[config.mk]
export PLATFORM = ihp-sg13g2
export DESIGN_NAME = dec_counter_ctrl
export DESIGN_NICKNAME = d
export VERILOG_FILES = /design/src/rtl/dec_counter_ctrl.sv
export SDC_FILE = /design/constraint.sdc
export NUM_CORES = 1
export LEC_CHECK = 0
export BUFFER_PORTS_ARGS = -buffer_cell sg13g2_buf_2
export CORE_UTILIZATION = 32
export CTS_CLUSTER_SIZE = 7
export DETAILED_ROUTE_END_ITERATION = 6
export SKIP_LAST_GASP = 1
export SYNTH_ARGS = -nofsm -noshare
export SYNTH_HDL_FRONTEND = slang
export SYNTH_SLANG_ARGS = --single-unit
export TNS_END_PERCENT = 5
[constraint.sdc]
create_clock -name CLK -period 2 [get_ports CLK]
set_input_delay 0.4 -clock CLK [delete_from_list [all_inputs] [get_ports CLK]]
set_output_delay 0.4 -clock CLK [all_outputs]
set_load 0.02 [all_outputs]
[src/rtl/dec_counter_ctrl.sv]
// Command sequencer for a wrapping decimal counter: accepts CLEAR/LOAD/RUN over
// valid/ready, strobes the counter, tallies wrap-arounds and reports completion.
module dec_counter_ctrl #(
    parameter int WIDTH     = 32,
    parameter int MAX_COUNT = 99,
    parameter int OVF_W     = 8
) (
    input  logic             CLK,
    input  logic             RST_N,
    input  logic             cmd_valid,
    output logic             cmd_ready,
    input  logic [1:0]       cmd_op,
    input  logic [WIDTH-1:0] cmd_arg,
    input  logic             halt,
    output logic             cnt_clear,
    output logic             cnt_load,
    output logic [WIDTH-1:0] cnt_load_val,
    output logic             cnt_inc,
    input  logic [WIDTH-1:0] cnt_count,
    input  logic             cnt_overflow,
    output logic             done,
    output logic [1:0]       done_status,
    output logic [WIDTH-1:0] done_count,
    output logic [OVF_W-1:0] done_ovf,
    output logic             busy
);

    typedef enum logic [2:0] {
        S_IDLE, S_CLEAR, S_LOAD, S_RUN, S_WAIT, S_DONE
    } state_t;

    localparam logic [1:0] OP_CLEAR = 2'b00;
    localparam logic [1:0] OP_LOAD  = 2'b01;
    localparam logic [1:0] OP_RUN   = 2'b10;

    localparam logic [1:0] ST_OK      = 2'b00;
    localparam logic [1:0] ST_ABORTED = 2'b01;
    localparam logic [1:0] ST_BADARG  = 2'b10;
    localparam logic [1:0] ST_BADOP   = 2'b11;

    localparam logic [WIDTH-1:0] MAXV = WIDTH'(MAX_COUNT);

    state_t           state, state_nx;
    logic [WIDTH-1:0] arg_q;
    logic [WIDTH-1:0] remaining;
    logic             ready_q;
    logic             accept;

    assign accept = cmd_valid && ready_q;

    always_comb begin
        state_nx = state;
        case (state)
            S_IDLE: begin
                if (accept) begin
                    case (cmd_op)
                        OP_CLEAR: state_nx = S_CLEAR;
                        OP_LOAD:  state_nx = (cmd_arg > MAXV) ? S_DONE : S_LOAD;
                        OP_RUN:   state_nx = (cmd_arg == '0) ? S_DONE : S_RUN;
                        default:  state_nx = S_DONE;
                    endcase
                end
            end
            S_CLEAR, S_LOAD: state_nx = S_WAIT;
            S_RUN: begin
                if (halt || remaining == WIDTH'(1))
                    state_nx = S_WAIT;
            end
            S_WAIT:  state_nx = S_DONE;
            S_DONE:  state_nx = S_IDLE;
            default: state_nx = S_IDLE;
        endcase
    end

    // ready is a flop so it stays low through reset and rises one edge later
    always_ff @(posedge CLK or negedge RST_N) begin
        if (!RST_N) begin
            state       <= S_IDLE;
            ready_q     <= 1'b0;
            arg_q       <= '0;
            remaining   <= '0;
            done_status <= ST_OK;
            done_count  <= '0;
            done_ovf    <= '0;
        end else begin
            state   <= state_nx;
            ready_q <= (state_nx == S_IDLE);
            if (accept) begin
                arg_q      <= cmd_arg;
                remaining  <= cmd_arg;
                done_ovf   <= '0;
                done_count <= cnt_count;
                if (cmd_op == 2'b11)
                    done_status <= ST_BADOP;
                else if (cmd_op == OP_LOAD && cmd_arg > MAXV)
                    done_status <= ST_BADARG;
                else
                    done_status <= ST_OK;
            end else begin
                if (state == S_RUN && !halt)
                    remaining <= remaining - WIDTH'(1);
                if (state == S_RUN && halt)
                    done_status <= ST_ABORTED;
                if ((state == S_RUN || state == S_WAIT) && cnt_overflow && done_ovf != '1)
                    done_ovf <= done_ovf + OVF_W'(1);
                if (state == S_WAIT)
                    done_count <= cnt_count;
            end
        end
    end

    // halt suppresses the increment in the same cycle, hence the direct gating
    assign cmd_ready    = ready_q;
    assign busy         = (state != S_IDLE);
    assign cnt_clear    = (state == S_CLEAR);
    assign cnt_load     = (state == S_LOAD);
    assign cnt_load_val = (state == S_LOAD) ? arg_q : '0;
    assign cnt_inc      = (state == S_RUN) && !halt;
    assign done         = (state == S_DONE);

endmodule
==> impl_metrics.json, run 1 <==
{
  "std_cell_rows": 45,
  "htree_num_levels": 4,
  "antenna_found_initial": 0,
  "drv_cap": 0,
  "diodes": 0,
  "synthFlopType": "dfrbpq_1",
  "die-area_mm2": 0.04384,
  "initial_core_util_pct": 32.92,
  "cts_tree": "built",
  "first_iter_violations": 194,
  "synth_nets": 612,
  "r2r_cells": 6,
  "hold_path.class": "input pin to flop",
  "power.density_mw_per_mm2": 732.9,
  "synthCells": 541,
  "grt_max_degree": 17,
  "grt_pass1_vias": 4674,
  "synth_area_mm2": 0.009731,
  "hold_ws_ns": 0.2803,
  "synth_area_per_cell_um2": 17.99,
  "overflow": 0,
  "cts.clk_slew.worst_paths_ns": 0.03,
  "ir_worst_vdd_mv": 12.62,
  "drc_errors": 0,
  "tns_ns": 0,
  "min-delay-start": "cmd_arg[0]",
  "skew_ns": 0.01984,
  "wirelength_um": 21550,
  "num_vias": 4379,
  "cts_root_buf": "buf_8",
  "cp-end-kind": "primary output",
  "cts.sinks": 110,
  "p_comb_share_pct": 25.2,
  "fillers": 1824,
  "rsz0062_at_grt": "yes",
  "viasPerCell": 5.999,
  "area_growth_pct": 23.10,
  "finalMaxSlewViolations": 0,
  "utilization_pct": 40.53,
  "p_leak_nw": 1170,
  "numCtsBuffers": 17,
  "status": "finished, violations left",
  "timing.final.ws_setup_ns": 0.1652,
  "finalSetupViolCount": 0,
  "arrival_ns": 1.43,
  "fp.dieH_um": 209.4,
  "globalplace.congestion": 0.5609,
  "hold_depth": 3,
  "tapCellCount": 0,
  "hpwl_um": 17360,
  "power_mw": 8.779,
  "drtPass1Iterations": 4,
  "final.min_clock_period_ns": 1.835,
  "power_switching_mw": 2.203,
  "grt_usage_pct": 6.584,
  "ant_nets": 0,
  "cp-start-kind": "flop",
  "p_int_mw": 6.575,
  "ios": 151,
  "nNetsFinal": 801,
  "startpoint": "state[1]$_DFF_PN0_",
  "hold_viol_final": 0,
  "clkPwrFrac_pct": 20.7,
  "synth_cell_types": 29,
  "core_area_mm2": 0.02956,
  "ys_seq_elements": 110,
  "path_class": "flop to primary output",
  "critPathMaxFanout": 8,
  "clk_path_buf_depth": 2,
  "slew_headroom_pct": 84.34,
  "die_w_um": 209.4,
  "yosysWarnings": 1,
  "clk_latency_ns": 0.31,
  "min_period_over_period_pct": 91.74,
  "r2r-start": "remaining[4]$_DFFE_PN0P_",
  "drive_gt1_share_pct": 23.97,
  "post_cts_resized": 0,
  "grt_pass1_wl_um": 32790,
  "worstPathRequired_ns": 1.60,
  "tightest_slew_ns": 0.3925,
  "cts_hold_buffers": 0,
  "power_frac_seq_pct": 54.1,
  "drv_fanout": 1,
  "violations": "max-fanout violations",
  "wl_per_cell_um": 29.52,
  "max_freq_mhz": 545.0,
  "yosysSeqAreaShare_pct": 55.38,
  "postCtsSetupBuffers": 0,
  "dpl_worst_slack_ns": 0.3130,
  "swShare_pct": 25.09,
  "portBuffers": 150
}
-- flip-flops by register name, summed over array words and instances (netlist names) --
signal,flops
done_ovf,8
state,3
cmd_ready,1
done_status,2
remaining,32
arg_q,32
done_count,32
-- kinds of logic after synthesis --
| group | Yosys count | share of synthesized area [%] |
|---|---|---|
| simple gates | 203 | 19.56 |
| flops | 110 | 55.38 |
| compound gates | 87 | 8.351 |
| buf+inv | 75 | 5.333 |
| mux | 41 | 7.645 |
| xor+xnor | 25 | 3.729 |
-- cells in the final DEF, fill, tap and decap left out, types with 16 or more instances in the layout --
master,synthesis,routed
buf_2,7,154
buf_16,0,16
mux2_1,41,41
nor3_1,20,20
nor2_1,20,20
and2_1,38,38
nor4_1,22,22
buf_1,27,53
dfrbpq_1,110,110
inv_1,37,39
nand2_1,39,39
xnor2_1,22,22
o21ai_1,63,63
-- Yosys cell counts (3+ instances only) --
cell type	instances	area, um2
buf_4	4	58.06
a21oi_1	15	136.1
xor2_1	3	43.55
nand3b_1	5	63.50
xnor2_1	22	319.3
and4_1	3	43.55
nand2b_1	8	72.58
nand3_1	11	99.79
nor4_2	3	65.32
a22oi_1	6	65.09
buf_2	7	63.50
nand4_1	13	141.5
nand2_1	39	283.0
dfrbpq_1	110	5389
o21ai_1	63	571.5
nor4_1	22	239.5
inv_1	37	201.4
nor2b_1	9	81.65
nor3_1	20	181.4
or3_1	4	50.80
nor2_1	20	145.2
or2_1	4	36.29
mux2_1	41	743.9
and2_1	38	344.7
buf_1	27	196.0
-- final timing paths --
check                                            endpoint  slack (ns)
worst min register to register       arg_q[6]$_DFFE_PN0P_        0.29
worst max-delay path                      cnt_load_val[8]        0.17
min in group asynchronous       done_count[8]$_DFFE_PN0P_        0.45
worst min-delay path                 arg_q[0]$_DFFE_PN0P_        0.28
max in group asynchronous        remaining[0]$_DFFE_PN0P_        1.09
worst max register to register  remaining[31]$_DFFE_PN0P_        0.45
-- per-layer routing --
layer	share of wire [%]	wire, um	track usage, %
Metal5	0	0	0
Metal4	1.3	275	0.2602
Metal3	46	9953	10.98
Metal2	53	11320	15.59
-- metrics by stage --
| stage | instances | cell area, um2 |
|---|---|---|
| floorplan | 541 | 9731 |
| global placement | 711 | 11220 |
| detailed placement | 711 | 11220 |
| CTS | 730 | 11980 |
| global route | 730 | 11980 |
| finish | 730 | 11980 |
-- worst max-delay path, cell delays in order, from the launching register on --
cell and delay [ns]:
dfrbpq_1 0.24, nor2b_1 0.15, nor2b_1 0.15, buf_1 0.20, buf_1 0.19, and2_1 0.12
buf_2 0.10
-- power groups by stage --
stage	Sequential, mW	Combinational (mW)	Clock, mW
after global routing	4.84	2.42	1.94
final	4.75	2.21	1.82
after CTS	4.76	2.22	1.85
after global placement	4.77	2.19	0
after floorplan	4.87	1.32	0
after detailed placement	4.78	2.22	0
-- layout make-up --
cell class,count,area [um2],share of cell area [%]
inverters,37,201.4,1.681
multi-input cells,356,3823,31.91
repair buffers,208,1805,15.07
clock buffers,17,749.3,6.256
flip-flops and latches,110,5389,44.99
clock inverters,2,10.89,0.09088
Power figures use the tool's default switching activity.
==> inputs of run 2 (changes only) <==
- BUFFER_PORTS_ARGS: -buffer_cell sg13g2_buf_2 -> -buffer_cell sg13g2_buf_4
- CORE_ASPECT_RATIO: default -> 0.75
==> run 2 against run 1 <==
Against the previous run:
- the flow still finishes with violations (max-fanout violations)
- worst hold slack improved by 0.0060 ns
- die area rose by 0.29%
- design area up 7.0%
- combinational power is 10% higher
- register-to-register slack improved by 0.03 ns
- non-clock buffer count is 2 higher
- total power increased by 2.9%
- first-iteration DRC count rose by 18%
- critical path depth did not move
- count of clock-buffer cells in the layout stayed put
- sequential share of layout area fell by 2.9 points
- core utilization up 2.8 points
- critical path type unchanged
==> impl_metrics.json, run 2 (synthesis results as in run 1) <==
{
  "drive_gt1_share_pct": 24.04,
  "slew_headroom_pct": 83.35,
  "grt_max_degree": 17,
  "area_growth_pct": 31.66,
  "layout_common_cells": "buf_4 (150), dfrbpq_1 (110), o21ai_1 (63)",
  "path_cells": "nor2b_1 > nor2b_1 > buf_1 > buf_1 > and2_1 > buf_4",
  "grt_pass1_vias": 4858,
  "cts_tree": "built",
  "critPathMaxFanout": 8,
  "arrival_ns": 1.45,
  "skew_ns": 0.009251,
  "top_layer": "Metal5",
  "dp.cells": 713,
  "grt_pass1_wl_um": 33750,
  "path_class": "flop to primary output",
  "numCtsBuffers": 17,
  "layout_commonest_cell": "buf_4",
  "startpoint": "state[1]$_DFF_PN0_",
  "dr_wl_metal3_um": 10550,
  "finalMaxSlewViolations": 0,
  "wl_metal2_um": 11270,
  "tightest_slew_ns": 0.4174,
  "hpwl_um": 18430,
  "p_comb_share_pct": 26.9,
  "worst-path-stages": 6,
  "worstPathRequired_ns": 1.60,
  "cp_slowest_cell": "dfrbpq_1",
  "r2r-end": "remaining[30]$_DFFE_PN0P_",
  "tapCellCount": 0,
  "ios": 151,
  "postCtsSetupBuffers": 0,
  "num_vias": 4470,
  "wl_per_cell_um": 30.48,
  "std_cell_rows": 39,
  "nNetsFinal": 803,
  "power.density_mw_per_mm2": 704.8,
  "htree_num_levels": 4,
  "p_int_mw": 6.793,
  "initial_core_util_pct": 32.90,
  "power_switching_mw": 2.235,
  "power_mw": 9.030,
  "min_period_over_period_pct": 92.60,
  "cts.sinks": 110,
  "cts_hold_buffers": 0,
  "r2r-start": "remaining[15]$_DFFE_PN0P_",
  "violations": "max-fanout violations",
  "hold_viol_final": 0,
  "diodes": 0,
  "wirelength_um": 22310,
  "crit_buf_inv": 3,
  "globalplace.congestion": 0.5393,
  "fp.dieH_um": 186.0,
  "grt_usage_pct": 6.741,
  "dr_wl_metal4_um": 468,
  "first_iter_violations": 228,
  "r2r_cells": 6,
  "r2r_slack_ns": 0.48,
  "clk_latency_ns": 0.30,
  "rsz0062_at_grt": "no",
  "drtPass1Iterations": 4,
  "die_w_um": 236.4,
  "cts.clk_slew.worst_paths_ns": 0.03,
  "drc_errors": 0,
  "cp-start-kind": "flop",
  "tns_ns": 0,
  "hold_path.class": "flop to flop",
  "critical_path.max_stage_delay_ns": 0.25,
  "clk_path_buf_depth": 2,
  "cts_root_buf": "buf_8",
  "die-area_mm2": 0.04397,
  "power_frac_seq_pct": 52.9,
  "finalSetupViolCount": 0,
  "core_area_mm2": 0.02958,
  "top_regs": "arg_q (32), done_count (32), remaining (32)",
  "status": "finished, violations left",
  "drv_cap": 0,
  "final.min_clock_period_ns": 1.852,
  "p_leak_nw": 1147,
  "swShare_pct": 24.76,
  "clkPwrFrac_pct": 20.2,
  "stdcell_count": 732,
  "ant_nets": 0,
  "post_cts_resized": 0,
  "portBuffers": 150,
  "critPathCapture": "cnt_load_val[7]",
  "drv_fanout": 1,
  "ir_worst_vdd_mv": 8.775,
  "path_delay_family": "buffers and inverters",
  "viasPerCell": 6.107,
  "cp-end-kind": "primary output",
  "overflow": 0,
  "antenna_found_initial": 0,
  "max_freq_mhz": 539.9
}
-- run 2: cell types whose count changed in the layout (fill, tap and decap cells not counted), sizes merged --
cell	previous run	this run
buf	225	227
-- run 2: worst register-to-register path, delay by kind of cell (launching register included) --
| kind | cells | stage delay (ns) |
|---|---|---|
| AND/OR/NAND/NOR | 3 | 0.82 |
| flip-flops | 1 | 0.21 |
| buffers and inverters | 1 | 0.16 |
| XOR/XNOR | 1 | 0.14 |
| AO/OA/AOI/OAI | 1 | 0.07 |
-- run 2: stage by stage --
step | hold WS (ns) | cell area [um2] | util (%) | setup WS (ns)
2_1_floorplan | 0.2616 | 9731 | - | 0.6671
3_3_place_gp | 0.2743 | 12050 | 40.74 | 0.4299
3_5_place_dp | 0.2775 | 12050 | 40.74 | 0.3847
4_1_cts | 0.2647 | 12810 | 43.31 | 0.08938
5_1_grt | 0.2450 | 12810 | 43.31 | 0.0006471
6_report | 0.2863 | 12810 | 43.31 | 0.1479
-- run 2: final cells by class --
class	count	area, um2
clock inverters	2	10.89
flip-flops and latches	110	5389
inverters	37	201.4
clock buffers	17	749.3
fillers	1737	16770
multi-input cells	356	3823
repair buffers	210	2638
-- run 2: worst min-delay path by stage --
| stage | start | endpoint | slack (ns) | cells past startpoint |
|---|---|---|---|---|
| 2_1_floorplan | arg_q[22]$_DFFE_PN0P_ | arg_q[22]$_DFFE_PN0P_ | 0.26 | 2 |
| 3_3_place_gp | arg_q[22]$_DFFE_PN0P_ | arg_q[22]$_DFFE_PN0P_ | 0.27 | 2 |
| 3_5_place_dp | arg_q[22]$_DFFE_PN0P_ | arg_q[22]$_DFFE_PN0P_ | 0.28 | 2 |
| 4_1_cts | cmd_arg[5] | remaining[5]$_DFFE_PN0P_ | 0.26 | 3 |
| 5_1_grt | cnt_count[5] | done_count[5]$_DFFE_PN0P_ | 0.24 | 2 |
| 6_report | arg_q[22]$_DFFE_PN0P_ | arg_q[22]$_DFFE_PN0P_ | 0.29 | 2 |
-- run 2: power groups by stage --
| stage | sequential [mW] | combinational [mW] | clock [mW] |
|---|---|---|---|
| global placement | 4.79 | 2.39 | 0 |
| global route | 4.87 | 2.64 | 1.94 |
| finish | 4.78 | 2.43 | 1.82 |
| CTS | 4.79 | 2.45 | 1.86 |
| detailed placement | 4.81 | 2.44 | 0 |
| floorplan | 4.87 | 1.32 | 0 |
-- run 2: layer usage --
metal	vias to the layer above	GRT usage (%)
Metal5	-	0
Metal3	88	11.68
Metal4	2	0.1002
Metal1	2321	-
Metal2	2059	15.55
==> inputs of run 3 (changes only) <==
- CORE_MARGIN: default -> 24
- MAX_ROUTING_LAYER: default -> Metal4
==> run 3 against run 2 <==
Against the previous run:
- the run still ends with max-fanout violations unresolved
- design area hardly changed
- sequential share of layout area about the same
- critical endpoint is now cnt_load_val[10]
- cell count fell by 0.41%
- sequential cell count is the same
- combinational power hardly changed
==> impl_metrics.json, run 3 (synthesis results as in run 1) <==
{
  "power_switching_mw": 2.237,
  "wirelength_um": 23170,
  "worst-path-stages": 6,
  "power_mw": 9.034,
  "grt_pass1_wl_um": 34750,
  "path_class": "flop to primary output",
  "htree_num_levels": 4,
  "ant_nets": 0,
  "slew_headroom_pct": 84.15,
  "power.density_mw_per_mm2": 705.0,
  "top_regs": "arg_q (32), done_count (32), remaining (32)",
  "rsz0062_at_grt": "yes",
  "cts_root_buf": "buf_8",
  "wl_metal2_um": 11660,
  "dr_wl_metal3_um": 11120,
  "ios": 151,
  "grt_max_degree": 17,
  "regArea_mm2": 0.005389,
  "critical_path.max_stage_delay_ns": 0.25,
  "tapCellCount": 0,
  "worstPathRequired_ns": 1.60,
  "path_cells": "nor2b_1 > nor2b_1 > buf_1 > buf_2 > and2_1 > buf_4",
  "hold_ws_ns": 0.2696,
  "finalMaxSlewViolations": 0,
  "drtPass1Iterations": 4,
  "ir_worst_vdd_mv": 8.206,
  "diodes": 0,
  "initial_core_util_pct": 32.82,
  "swShare_pct": 24.76,
  "hold_path.class": "input pin to flop",
  "status": "finished, violations left",
  "viasPerCell": 6.086,
  "p_leak_nw": 1153,
  "multi_input_area_mm2": 0.003823,
  "portBuffers": 150,
  "std_cell_rows": 39,
  "r2r_cells": 6,
  "grt_pass1_vias": 4898,
  "fillers": 1745,
  "num_vias": 4437,
  "hold_viol_final": 0,
  "arrival_ns": 1.41,
  "tightest_slew_ns": 0.3973,
  "hpwl_um": 19160,
  "violations": "max-fanout violations",
  "area_growth_pct": 31.70,
  "path_common_cell": "nor2b_1",
  "antenna_found_initial": 0,
  "overflow": 0,
  "cts.clk_slew.worst_paths_ns": 0.03,
  "max_freq_mhz": 552.9,
  "cp_slowest_cell": "dfrbpq_1",
  "globalplace.congestion": 0.6571,
  "first_iter_violations": 167,
  "cp-end-kind": "primary output",
  "critPathMaxFanout": 8,
  "skew_ns": 0.02205,
  "crit_buf_inv": 3,
  "postCtsSetupBuffers": 0,
  "cts_tree": "built",
  "power_frac_seq_pct": 52.9,
  "clk_path_buf_depth": 2,
  "dr_wl_metal4_um": 393,
  "numCtsBuffers": 17,
  "cts.sinks": 110,
  "nNetsFinal": 800,
  "hold_depth": 3,
  "p_comb_share_pct": 27.0,
  "final.min_clock_period_ns": 1.809,
  "path_delay_family": "buffers and inverters",
  "die_w_um": 249.4,
  "cts_hold_buffers": 0,
  "clkPwrFrac_pct": 20.2,
  "die-area_mm2": 0.04963,
  "wl_per_cell_um": 31.78,
  "min_period_over_period_pct": 90.43,
  "drv_fanout": 1,
  "post_cts_resized": 0,
  "drv_cap": 0,
  "layout_common_cells": "buf_4 (153), dfrbpq_1 (110), o21ai_1 (63)",
  "finalSetupViolCount": 0,
  "fp.dieH_um": 199.0,
  "grt_usage_pct": 8.605,
  "core_area_mm2": 0.02965,
  "cp-start-kind": "flop",
  "p_int_mw": 6.796,
  "layout_commonest_cell": "buf_4",
  "clk_latency_ns": 0.31,
  "drive_gt1_share_pct": 24.83,
  "drc_errors": 0
}
run 3: cell count changes in the layout (fill, tap and decap cells not counted):
cell   before  now
buf_1      54   46
buf_4     150  153
buf_2       5    7
run 3: power by group through the flow:
stage	clock network (mW)	registers (mW)	logic [mW]
finish	1.82	4.78	2.44
global route	1.95	4.87	2.65
CTS	1.86	4.79	2.46
detailed placement	0	4.80	2.45
global placement	0	4.78	2.41
floorplan	0	4.87	1.32
run 3: cell type report:
class	count	share of cell area, %
clock inverter	2	0.08495
multi-input combinational	356	29.83
sequential	110	42.05
inverter	37	1.572
timing repair buffer	207	20.61
clock buffer	17	5.847
run 3: tightest hold or removal path, cell delays in order:
cell     delay [ns]
buf_4          0.06
nand2_1        0.05
o21ai_1        0.04
run 3: per-layer routing:
| layer | GRT usage, % | part of all wire (%) | vias up |
|---|---|---|---|
| Metal3 | 11.02 | 48 | 74 |
| Metal5 | - | 0 | - |
| Metal4 | 0 | 1.7 | 0 |
| Metal1 | - | - | 2318 |
| Metal2 | 14.12 | 50 | 2045 |
run 3: stage by stage:
stage | area (um2) | TNS [ns] | utilization (%) | std cells | setup WS (ns)
final | 12820 | 0 | 43.22 | 729 | 0.1914
after global placement | 12050 | 0 | 40.64 | 710 | 0.3614
after CTS | 12810 | 0 | 43.20 | 729 | 0.04990
after detailed placement | 12050 | 0 | 40.64 | 710 | 0.3035
after floorplan | 9731 | 0 | - | 541 | 0.6671
after global routing | 12820 | -0.001084 | 43.22 | 729 | -0.001084
run 3: worst paths after layout:
kind                                            start                         to  slack [ns]
worst max register to register     state[1]$_DFF_PN0_  remaining[10]$_DFFE_PN0P_        0.40
worst max-delay path               state[1]$_DFF_PN0_           cnt_load_val[10]        0.19
min in group asynchronous                       RST_N  done_count[6]$_DFFE_PN0P_        0.31
worst min register to register  arg_q[12]$_DFFE_PN0P_      arg_q[12]$_DFFE_PN0P_        0.30
max in group asynchronous                       RST_N      arg_q[21]$_DFFE_PN0P_        1.07
worst min-delay path                       cmd_arg[0]   remaining[0]$_DFFE_PN0P_        0.27
